### config.mk
export PLATFORM = ihp-sg13g2
export DESIGN_NAME = pulse_burst_sched_flat
export DESIGN_NICKNAME = d
export VERILOG_FILES = /design/src/rtl/pulse_sched_pkg.sv /design/src/rtl/pulse_burst_sched_if.sv /design/src/rtl/rr_arbiter.sv /design/src/rtl/pulse_burst_sched.sv /design/src/flat_wrapper.sv
export SDC_FILE = /design/constraint.sdc
export NUM_CORES = 1
export LEC_CHECK = 0
export BUFFER_PORTS_ARGS = -buffer_cell sg13g2_buf_2
export CAP_MARGIN = 20
export CORE_ASPECT_RATIO = 0.9
export CORE_MARGIN = 17
export CORE_UTILIZATION = 52
export DETAILED_ROUTE_END_ITERATION = 8
export PLACE_DENSITY_LB_ADDON = 0.08
export SLEW_MARGIN = 0
export SYNTH_ARGS = -nofsm -noshare
export SYNTH_HDL_FRONTEND = slang
export SYNTH_SLANG_ARGS = --single-unit
### constraint.sdc
create_clock -name clk -period 2.46 [get_ports clk]
set_input_delay 0.123 -clock clk [delete_from_list [all_inputs] [get_ports clk]]
set_output_delay 0.123 -clock clk [all_outputs]
set_load 0.005 [all_outputs]
### src/rtl/pulse_sched_pkg.sv
// Shared types, default sizes and config normalisation helpers for the pulse burst scheduler.
package pulse_sched_pkg;

  localparam int unsigned DefNReq   = 4;
  localparam int unsigned DefCntW   = 8;
  localparam int unsigned DefBurstW = 4;
  localparam int unsigned DefIdW    = 2;

  typedef enum logic [1:0] {
    StIdle,
    StHigh,
    StLow,
    StDone
  } state_e;

  function automatic int unsigned norm_width(input int unsigned width);
    return (width == 0) ? 1 : width;
  endfunction

  // Low-phase length p_eff - w_eff; always at least one cycle so pulses never merge.
  function automatic int unsigned norm_low_len(input int unsigned w_eff,
                                               input int unsigned period);
    int unsigned p_eff;
    p_eff = (period > w_eff) ? period : w_eff + 1;
    return p_eff - w_eff;
  endfunction

endpackage

### src/rtl/pulse_burst_sched_if.sv
// Request/config/pulse bundle between the control logic and the burst scheduler.
interface pulse_burst_sched_if #(
  parameter int unsigned N_REQ   = 4,
  parameter int unsigned CNT_W   = 8,
  parameter int unsigned BURST_W = 4,
  parameter int unsigned ID_W    = 2
);
  logic [N_REQ-1:0]         req;
  logic [N_REQ*CNT_W-1:0]   cfg_width;
  logic [N_REQ*CNT_W-1:0]   cfg_period;
  logic [N_REQ*BURST_W-1:0] cfg_count;
  logic [N_REQ-1:0]         grant;
  logic                     busy;
  logic                     pulse;
  logic                     done;
  logic [ID_W-1:0]          done_id;

  modport master (
    output req, cfg_width, cfg_period, cfg_count,
    input  grant, busy, pulse, done, done_id
  );

  modport slave (
    input  req, cfg_width, cfg_period, cfg_count,
    output grant, busy, pulse, done, done_id
  );
endinterface

### src/rtl/rr_arbiter.sv
// Combinational round-robin pick: first asserted request at or above ptr_i, wrapping.
module rr_arbiter #(
  parameter int unsigned N_REQ = 4,
  parameter int unsigned ID_W  = 2
) (
  input  logic [N_REQ-1:0] req_i,
  input  logic [ID_W-1:0]  ptr_i,
  output logic [N_REQ-1:0] grant_o,
  output logic [ID_W-1:0]  idx_o,
  output logic             valid_o
);

  logic [ID_W-1:0] cand;

  always_comb begin
    grant_o = '0;
    idx_o   = '0;
    valid_o = 1'b0;
    cand    = '0;
    for (int unsigned off = 0; off < N_REQ; off++) begin
      cand = ID_W'((32'(ptr_i) + off) % N_REQ);
      if (!valid_o && req_i[cand]) begin
        valid_o       = 1'b1;
        grant_o[cand] = 1'b1;
        idx_o         = cand;
      end
    end
  end

endmodule

### src/rtl/pulse_burst_sched.sv
// Round-robin burst scheduler: grants one requester at a time and plays its pulse burst
// on the shared pulse line; all outputs come straight from flops.
module pulse_burst_sched
  import pulse_sched_pkg::*;
#(
  parameter int unsigned N_REQ   = DefNReq,
  parameter int unsigned CNT_W   = DefCntW,
  parameter int unsigned BURST_W = DefBurstW,
  parameter int unsigned ID_W    = DefIdW
) (
  input logic               clk,
  input logic               rst,
  pulse_burst_sched_if.slave bus
);

  state_e               state_q, state_d;
  logic [CNT_W-1:0]     phase_q, phase_d;
  logic [CNT_W-1:0]     w_eff_q, w_eff_d;
  logic [CNT_W-1:0]     low_len_q, low_len_d;
  logic [BURST_W-1:0]   rem_q, rem_d;
  logic [ID_W-1:0]      idx_q, idx_d;
  logic [ID_W-1:0]      rr_ptr_q, rr_ptr_d;
  logic [N_REQ-1:0]     grant_q, grant_d;
  logic                 pulse_q, pulse_d;
  logic                 busy_q, busy_d;
  logic                 done_q, done_d;
  logic [ID_W-1:0]      done_id_q, done_id_d;

  logic [N_REQ-1:0]     arb_grant;
  logic [ID_W-1:0]      arb_idx;
  logic                 arb_valid;

  logic [CNT_W-1:0]     width_arr  [N_REQ];
  logic [CNT_W-1:0]     period_arr [N_REQ];
  logic [BURST_W-1:0]   count_arr  [N_REQ];
  logic [CNT_W-1:0]     sel_width, sel_period;
  logic [BURST_W-1:0]   sel_count;
  int unsigned          sel_w_eff;
  logic [ID_W-1:0]      ptr_after;
  logic                 owner_req;

  rr_arbiter #(
    .N_REQ (N_REQ),
    .ID_W  (ID_W)
  ) u_arb (
    .req_i   (bus.req),
    .ptr_i   (rr_ptr_q),
    .grant_o (arb_grant),
    .idx_o   (arb_idx),
    .valid_o (arb_valid)
  );

  always_comb begin
    for (int i = 0; i < N_REQ; i++) begin
      width_arr[i]  = bus.cfg_width[i*CNT_W +: CNT_W];
      period_arr[i] = bus.cfg_period[i*CNT_W +: CNT_W];
      count_arr[i]  = bus.cfg_count[i*BURST_W +: BURST_W];
    end
  end

  assign sel_width  = width_arr[arb_idx];
  assign sel_period = period_arr[arb_idx];
  assign sel_count  = count_arr[arb_idx];
  assign sel_w_eff  = norm_width(32'(sel_width));
  assign ptr_after  = (idx_q == ID_W'(N_REQ - 1)) ? '0 : idx_q + 1'b1;
  assign owner_req  = bus.req[idx_q];

  always_comb begin
    state_d   = state_q;
    phase_d   = phase_q;
    w_eff_d   = w_eff_q;
    low_len_d = low_len_q;
    rem_d     = rem_q;
    idx_d     = idx_q;
    rr_ptr_d  = rr_ptr_q;
    grant_d   = grant_q;
    busy_d    = busy_q;
    pulse_d   = 1'b0;
    done_d    = 1'b0;
    done_id_d = '0;

    unique case (state_q)
      StIdle: begin
        if (arb_valid) begin
          w_eff_d   = CNT_W'(sel_w_eff);
          low_len_d = CNT_W'(norm_low_len(sel_w_eff, 32'(sel_period)));
          rem_d     = sel_count;
          idx_d     = arb_idx;
          grant_d   = arb_grant;
          busy_d    = 1'b1;
          if (sel_count == '0) begin
            state_d   = StDone;
            done_d    = 1'b1;
            done_id_d = arb_idx;
          end else begin
            state_d = StHigh;
            pulse_d = 1'b1;
            phase_d = CNT_W'(sel_w_eff - 1);
          end
        end
      end
      StHigh, StLow: begin
        if (!owner_req) begin
          // Owner withdrew: drop the channel silently, no done strobe.
          state_d  = StIdle;
          grant_d  = '0;
          busy_d   = 1'b0;
          rr_ptr_d = ptr_after;
        end else if (state_q == StHigh) begin
          if (phase_q == '0) begin
            rem_d = rem_q - 1'b1;
            if (rem_q == BURST_W'(1)) begin
              state_d   = StDone;
              done_d    = 1'b1;
              done_id_d = idx_q;
            end else begin
              state_d = StLow;
              phase_d = low_len_q - 1'b1;
            end
          end else begin
            pulse_d = 1'b1;
            phase_d = phase_q - 1'b1;
          end
        end else begin
          if (phase_q == '0) begin
            state_d = StHigh;
            pulse_d = 1'b1;
            phase_d = w_eff_q - 1'b1;
          end else begin
            phase_d = phase_q - 1'b1;
          end
        end
      end
      StDone: begin
        state_d  = StIdle;
        grant_d  = '0;
        busy_d   = 1'b0;
        rr_ptr_d = ptr_after;
      end
      default: begin
        state_d = StIdle;
        grant_d = '0;
        busy_d  = 1'b0;
      end
    endcase
  end

  always_ff @(posedge clk) begin
    if (rst) begin
      state_q   <= StIdle;
      phase_q   <= '0;
      w_eff_q   <= '0;
      low_len_q <= '0;
      rem_q     <= '0;
      idx_q     <= '0;
      rr_ptr_q  <= '0;
      grant_q   <= '0;
      pulse_q   <= 1'b0;
      busy_q    <= 1'b0;
      done_q    <= 1'b0;
      done_id_q <= '0;
    end else begin
      state_q   <= state_d;
      phase_q   <= phase_d;
      w_eff_q   <= w_eff_d;
      low_len_q <= low_len_d;
      rem_q     <= rem_d;
      idx_q     <= idx_d;
      rr_ptr_q  <= rr_ptr_d;
      grant_q   <= grant_d;
      pulse_q   <= pulse_d;
      busy_q    <= busy_d;
      done_q    <= done_d;
      done_id_q <= done_id_d;
    end
  end

  assign bus.grant   = grant_q;
  assign bus.busy    = busy_q;
  assign bus.pulse   = pulse_q;
  assign bus.done    = done_q;
  assign bus.done_id = done_id_q;

endmodule

### src/flat_wrapper.sv
// flat-port wrapper written by rule: the top's interface ports become plain ports
module pulse_burst_sched_flat import pulse_sched_pkg::*;
#(
  parameter int unsigned N_REQ   = DefNReq,
  parameter int unsigned CNT_W   = DefCntW,
  parameter int unsigned BURST_W = DefBurstW,
  parameter int unsigned ID_W    = DefIdW
)
  (clk, rst, bus_req, bus_cfg_width, bus_cfg_period, bus_cfg_count, bus_grant, bus_busy, bus_pulse, bus_done, bus_done_id);
  pulse_burst_sched_if #(.N_REQ(N_REQ), .CNT_W(CNT_W), .BURST_W(BURST_W), .ID_W(ID_W)) bus_i ();
  input logic clk;
  input logic rst;
  input wire logic [$bits(bus_i.req)-1:0] bus_req;
  input wire logic [$bits(bus_i.cfg_width)-1:0] bus_cfg_width;
  input wire logic [$bits(bus_i.cfg_period)-1:0] bus_cfg_period;
  input wire logic [$bits(bus_i.cfg_count)-1:0] bus_cfg_count;
  output wire logic [$bits(bus_i.grant)-1:0] bus_grant;
  output wire logic [$bits(bus_i.busy)-1:0] bus_busy;
  output wire logic [$bits(bus_i.pulse)-1:0] bus_pulse;
  output wire logic [$bits(bus_i.done)-1:0] bus_done;
  output wire logic [$bits(bus_i.done_id)-1:0] bus_done_id;
  assign bus_i.req = bus_req;
  assign bus_i.cfg_width = bus_cfg_width;
  assign bus_i.cfg_period = bus_cfg_period;
  assign bus_i.cfg_count = bus_cfg_count;
  assign bus_grant = bus_i.grant;
  assign bus_busy = bus_i.busy;
  assign bus_pulse = bus_i.pulse;
  assign bus_done = bus_i.done;
  assign bus_done_id = bus_i.done_id;
  pulse_burst_sched #(.N_REQ(N_REQ), .CNT_W(CNT_W), .BURST_W(BURST_W), .ID_W(ID_W)) u_core (.clk(clk), .rst(rst), .bus(bus_i));
endmodule
==> run_results.csv, run 1 <==
group,metric,value,unit
outcome,run_status,"finished with violations",
outcome,violations,"setup timing",
placed_design,post-dp-hpwl,14080,um
synth,synth_commonest_cells,"nor2_1 (65), nand2_1 (57), o21ai_1 (55)",
sta,finalMaxSlewViolations,0,
cells_and_area,diodes,0,
setup_path,worstPathRequired,2560,ps
synth,synth_cell_types,40,
synth,syn_area,7633,sq um
cells_and_area,drive_gt1_share,18.58,%
setup_path,cp-end-kind,"flip-flop",
sta,fanout_violations,0,
setup_path,slowest_stage,"mux4_1",
setup_path,worstPathArrival,2680,ps
die,start_util,54.74,%
clock_network,clock_latency,230,ps
setup_path,ff2ff_path_depth,17,
sta,setup_viol,6,
detailed_routing,drt-pass1-iter-count,4,
power,powerDensity,464.0,nW/um^2
global_routing,overflow,0,
die,tap_cells,0,
synth,netlist_instances,551,
sta,fin_skew,4.422,ps
sta,period_share,104.7,%
clock_network,clk_pin_slew,50,ps
die,core,13940,sq um
global_routing,top_usage_layer,"Metal2",
clock_network,root_buffer,"buf_4",
clock_network,cts_buffers,9,
synth,synth_ff_type,"dfrbpq_1",
sta,relSlewSlack,87.80,%
global_routing,metal4_usage,0,%
synth,yosys_warnings,1,
clock_network,cts_tree,"built",
placed_design,port_buffers,94,
setup_path,worstSetupPathDepth,17,
setup_path,path_buf_inv,3,
setup_path,slowest_delay,270,ps
global_routing,grt_max_degree,9,
synth,synth.ff_latch_count,43,
cells_and_area,fin_nets,858,
setup_path,setup.worst_path.class,"flip-flop to flip-flop",
power,ir_drop,9.532,mV
synth,yosysSeqAreaShare,27.60,%
cells_and_area,area_delta_synth_final,25.34,%
synth,yosysMostFrequentCell,"nor2_1",
synth,netlist.area_leader.share,27.60,%
sta,setup_ws,-114.6,ps
detailed_routing,vias,4530,
placed_design,place_ws,-143.1,ps
clock_network,htree_levels,3,
sta,finalHoldViolCount,0,
global_routing,antenna_found_initial,0,
clock_network,hold_buffers,0,
clock_network,cts_sinks,43,
detailed_routing,wl_per_cell,21.64,um
setup_path,critPathMaxFanout,6,
clock_network,cts_buffer_depth,2,
worst_hold_path,min_path_type,"primary input to flip-flop",
synth,ys_top_cells_by_area,"dfrbpq_1 (28%), mux4_1 (12%), o21ai_1 (6.5%)",
die,die_w,161.7,um
global_routing,use_metal2,26.69,%
power,power.leakage,319.4,nW
worst_hold_path,min_path_cells,2,
setup_path,cp_cell_sequence,"nand2b_2, o21ai_1, a221oi_1, buf_4, buf_16, mux4_1, xor2_1, or4_1, or2_1, a21oi_2, o21ai_1, o21ai_1, o21ai_1, buf_1, o21ai_1, a21o_1, nand3_1",
detailed_routing,antenna_left,0,
sta,grt_setup_unrepaired,"true",
sta,clock.fmax,388.4,MHz
sta,worstMarginPinSlew,306.0,ps
setup_path,cp-start-kind,"flip-flop",
global_routing,grt_usage,9.638,%
synth,yosys.area.top_type,"dfrbpq_1",
placed_design,gp_congestion,0.5548,
detailed_routing,routed_wl,16770,um
die,rows,29,
global_routing,use_metal3,13.55,%
synth,synth.avg_cell_area,13.85,sq um
detailed_routing,drcViolationCount,0,
global_routing,grt_pass1_vias,4478,
sta,setup-tns-final,-493.5,ps
die,dieArea,24090,sq um
detailed_routing,drt-initial-drc-count,262,
sta,period_needed,2575,ps
sta,hold_ws,88.79,ps
die,die_height,148.9,um
setup_path,crit_top_cell,"o21ai_1",
detailed_routing,viasPerCell,5.845,
setup_path,worst_path_dominant_cell_family,"compound AO/OA/AOI/OAI gates",
die,num_io_pins,95,
job,drv_cap,0,
global_routing,grt_pass1_wl,27370,um
[metrics by stage]
| stage | cells | total power [mW] | instance area (sq um) | utilization [%] |
|---|---|---|---|---|
| 2_1_floorplan | 593 | 3.328 | 7945 | - |
| 3_3_place_gp | 755 | 3.974 | 9261 | 66.42 |
| 3_5_place_dp | 755 | 4.032 | 9261 | 66.42 |
| 4_1_cts | 773 | 4.377 | 9462 | 67.86 |
| 5_1_grt | 775 | 4.799 | 9567 | 68.61 |
| 6_report | 775 | 4.440 | 9567 | 68.61 |
[path summary, 6_finish.rpt]
kind	start	to	slack, ps
setup / recovery	u_core.rr_ptr_q[1]$_SDFFE_PP0P_	u_core.low_len_q[5]$_SDFFE_PP0P_	-110
hold / removal	rst	u_core.low_len_q[6]$_SDFFE_PP0P_	90
setup reg to reg	u_core.rr_ptr_q[1]$_SDFFE_PP0P_	u_core.low_len_q[5]$_SDFFE_PP0P_	-110
hold reg to reg	u_core.bus.grant[1]$_SDFFE_PP0P_	u_core.bus.grant[1]$_SDFFE_PP0P_	290
[cell families after synthesis]
kind of cell / synth area share (%)
other: 0.09509
muxes: 13.19
DFF: 27.60
and+or+nand+nor: 25.79
AOI/OAI and AO/OA: 19.27
xor gates and xnor gates: 4.945
buffers and inverters: 9.105
[area by class of cell]
cell class | instances | area, sq um
inverters | 34 | 190.5
multi-input cells | 427 | 4855
fillers | 748 | 4376
clock buffers | 9 | 130.6
flip-flops and latches | 43 | 2108
tie cells | 43 | 312.1
clock inverters | 5 | 27.22
repair buffers | 214 | 1943
[timing repair]
item,in CTS,in global routing
pin swaps,13,17
endpoints found under the setup margin,7,11
resized for setup,5,12
setup buffers,4,2
[registers in the layout, indices dropped and copies added, names as in the netlist]
register / cells
u_core.bus.busy: 1
u_core.bus.done: 1
u_core.bus.done_id: 2
u_core.bus.grant: 4
u_core.bus.pulse: 1
u_core.idx_q: 2
u_core.low_len_q: 8
u_core.phase_q: 8
u_core.rem_q: 4
u_core.rr_ptr_q: 2
u_core.state_q: 2
u_core.w_eff_q: 8
[report_power, final]
group	internal (mW)	switching, mW
combinational	1.33	1.43
sequential	1.25	0.120
clock	0.141	0.166
total	2.72	1.72
[layout by cell type (no fill, tap or decap), types with 25 or more instances in the layout]
master	count
o21ai_1	55
buf_1	101
dfrbpq_1	42
a21oi_1	50
tiehi	43
nand2_1	56
mux4_1	25
inv_1	36
nor2_1	62
buf_2	102
[metal layers]
metal   wire, um  vias up
Metal1         -     2394
Metal2      9447     1985
Metal3      6646      149
Metal4       673        2
Metal5         2        -
No activity file was read; power rests on OpenSTA's default activity.
==> inputs of run 2 (changes only) <==
ABC_AREA = 1   (was unset)
==> run 2 against run 1 <==
The run still ends with setup timing unresolved. Synthesized cell count up 21%. Critical path depth rose by 11. Routed wire length is 30% higher. Register-to-register slack worse by 480 ps. Non-clock buffer count increased by 145. Maximum frequency shrank 16%. Sequential cell count did not move.
==> run_results.csv, run 2 <==
group,metric,value,unit
setup_path,ff2ff_path_depth,28,
clock_network,cts_buffers,9,
sta,period_needed,3059,ps
sta,period_share,124.4,%
detailed_routing,viasPerCell,5.579,
sta,grt_setup_unrepaired,"true",
sta,fanout_violations,0,
detailed_routing,vias,5841,
detailed_routing,drt-initial-drc-count,502,
clock_network,cts_tree,"built",
detailed_routing,drcViolationCount,0,
synth,synth_ff_type,"dfrbpq_1",
synth,yosys.area.top_type,"dfrbpq_1",
setup_path,worst_path_dominant_cell_family,"buffers and inverters",
synth,synth_compound_area_share,20.36,%
cells_and_area,fin_nets,1130,
clock_network,cts_sinks,43,
sta,finalMaxSlewViolations,0,
synth,synth-simple-area-share,35.83,%
synth,synth.avg_cell_area,11.63,sq um
synth,syn_area,7733,sq um
sta,setup_ws,-599.0,ps
placed_design,port_buffers,94,
global_routing,use_metal3,16.14,%
worst_hold_path,min-delay-start,"rst",
synth,synth_commonest_cells,"nand2_1 (143), a21oi_1 (69), inv_1 (66)",
sta,worstMarginPinSlew,349.5,ps
setup_path,setup.worst_path.class,"flip-flop to flip-flop",
outcome,violations,"setup timing",
die,die_w,162.5,um
synth,netlist_instances,665,
setup_path,critPathMaxFanout,7,
job,drv_cap,0,
die,start_util,53.21,%
global_routing,grt_usage,11.79,%
placed_design,place_ws,-450.9,ps
global_routing,overflow,0,
sta,finalHoldViolCount,0,
cells_and_area,final_cell_mix,"buf_1 (209), nand2_1 (120), buf_2 (115), inv_1 (67), o21ai_1 (64)",
synth,ys_top_cells_by_area,"dfrbpq_1 (27%), nand2_1 (13%), a21oi_1 (8.1%)",
setup_path,worstPathRequired,2570,ps
global_routing,grt_pass1_wl,33300,um
setup_path,reg2reg_slack,-600,ps
clock_network,clock_latency,240,ps
placed_design,post-dp-hpwl,15160,um
synth,yosys_warnings,1,
synth,synthXorXnorAreaFrac,4.505,%
synth,netlist.area_leader.share,27.24,%
detailed_routing,routed_wl,21860,um
clock_network,root_buffer,"buf_4",
die,core,14530,sq um
cells_and_area,num-fill-cells,656,
setup_path,path_buf_inv,10,
setup_path,r2r_start,"u_core.rr_ptr_q[0]$_SDFFE_PP0P_",
synth,muxShareOfSynthArea,0,%
synth,yosysMostFrequentCell,"nand2_1",
global_routing,antenna_found_initial,0,
sta,relSlewSlack,86.06,%
worst_hold_path,hold-path-endpoint,"u_core.rem_q[3]$_SDFFE_PP0P_",
setup_path,cp-start-kind,"flip-flop",
die,die_height,149.7,um
sta,hold_ws,80.47,ps
die,tap_cells,0,
setup_path,slowest_stage,"dfrbpq_2",
worst_hold_path,min_path_type,"primary input to flip-flop",
clock_network,htree_levels,3,
detailed_routing,antenna_left,0,
cells_and_area,top_regs,"u_core.low_len_q: 8 flops, u_core.phase_q: 8 flops, u_core.w_eff_q: 8 flops",
die,rows,30,
detailed_routing,wl_per_cell,20.88,um
sta,clock.fmax,326.9,MHz
die,dieArea,24330,sq um
sta,setup_viol,18,
synth,synth_comb_area_leader,"simple AND/OR/NAND/NOR gates",
setup_path,worstPathArrival,3170,ps
cells_and_area,diodes,0,
sta,fin_skew,9.864,ps
worst_hold_path,min_path_cells,2,
die,num_io_pins,95,
global_routing,metal4_usage,0.8428,%
global_routing,grt_pass1_vias,5381,
clock_network,clk_pin_slew,50,ps
synth,synth_cell_types,34,
placed_design,gp_congestion,0.5640,
setup_path,r2r-end,"u_core.low_len_q[4]$_SDFFE_PP0P_",
synth,synth.ff_latch_count,43,
clock_network,cts_buffer_depth,2,
setup_path,crit_top_cell,"nand2_2",
setup_path,cp-end-kind,"flip-flop",
cells_and_area,drive_gt1_share,25.69,%
global_routing,grt_max_degree,9,
cells_and_area,area_delta_synth_final,46.27,%
detailed_routing,drt-pass1-iter-count,5,
global_routing,top_usage_layer,"Metal2",
synth,yosysSeqAreaShare,27.24,%
setup_path,slowest_delay,270,ps
outcome,run_status,"finished with violations",
global_routing,use_metal2,32.37,%
cells_and_area,final_common_cell,"buf_1",
## run 2: cell families after synthesis
group,count (synthesis)
and+or+nand+nor,330
AOI/OAI and AO/OA,161
buffers and inverters,106
DFF,43
xor gates and xnor gates,24
other,1
## run 2: final cells by class
type / instances / area [sq um] / area share (%)
Sequential cell: 43 / 2110 / 18.66
Clock inverter: 5 / 27.22 / 0.2406
Timing Repair Buffer: 359 / 3411 / 30.16
Tie cell: 43 / 312.1 / 2.759
Inverter: 73 / 435.5 / 3.850
Multi-Input combinational cell: 515 / 4884 / 43.18
Clock buffer: 9 / 130.6 / 1.155
## run 2: timing repair
item,in CTS,in global routing
hold buffers,0,0
setup endpoints to repair,15,18
setup buffers,103,74
hold endpoints to repair,0,0
gates resized for setup,36,81
pin swaps,32,47
## run 2: worst register-to-register path, delay by kind of cell, from the launching register on
kind            cells  stage delay [ps]
buf+inv            10              980
simple gates       10              650
xor+xnor            4              550
compound gates      4              490
flops               1              270
## run 2: how the worst max path moves through the flow
stage	startpoint	endpoint	slack [ps]	depth (start not counted)
floorplan	u_core.rr_ptr_q[0]$_SDFFE_PP0P_	u_core.low_len_q[7]$_SDFFE_PP0P_	-130	34
global placement	u_core.rr_ptr_q[0]$_SDFFE_PP0P_	u_core.low_len_q[7]$_SDFFE_PP0P_	-270	32
detailed placement	u_core.rr_ptr_q[0]$_SDFFE_PP0P_	u_core.low_len_q[7]$_SDFFE_PP0P_	-450	28
CTS	u_core.rr_ptr_q[0]$_SDFFE_PP0P_	u_core.low_len_q[7]$_SDFFE_PP0P_	-360	31
global route	u_core.rr_ptr_q[0]$_SDFFE_PP0P_	u_core.low_len_q[7]$_SDFFE_PP0P_	-810	33
finish	u_core.rr_ptr_q[0]$_SDFFE_PP0P_	u_core.low_len_q[4]$_SDFFE_PP0P_	-600	28
## run 2: per-stage QoR
step,cells,TNS (ps),instance area [sq um],utilization (%)
floorplan,707,-251.7,8050,-
global placement,913,-1069,9558,65.77
detailed placement,913,-2833,9558,65.77
CTS,1024,-2924,10630,73.11
global route,1047,-8131,11310,77.83
finish,1047,-4548,11310,77.83
## run 2: metal layers
metal | routed length (um) | vias up
Metal2 | 11470 | 2596
Metal5 | 58 | -
Metal4 | 1903 | 9
Metal1 | - | 2932
Metal3 | 8426 | 304
Power of run 2 is left out: the tool's default activity adds up to more than one toggle a clock period on the data nets, which glitch-free logic cannot reach.
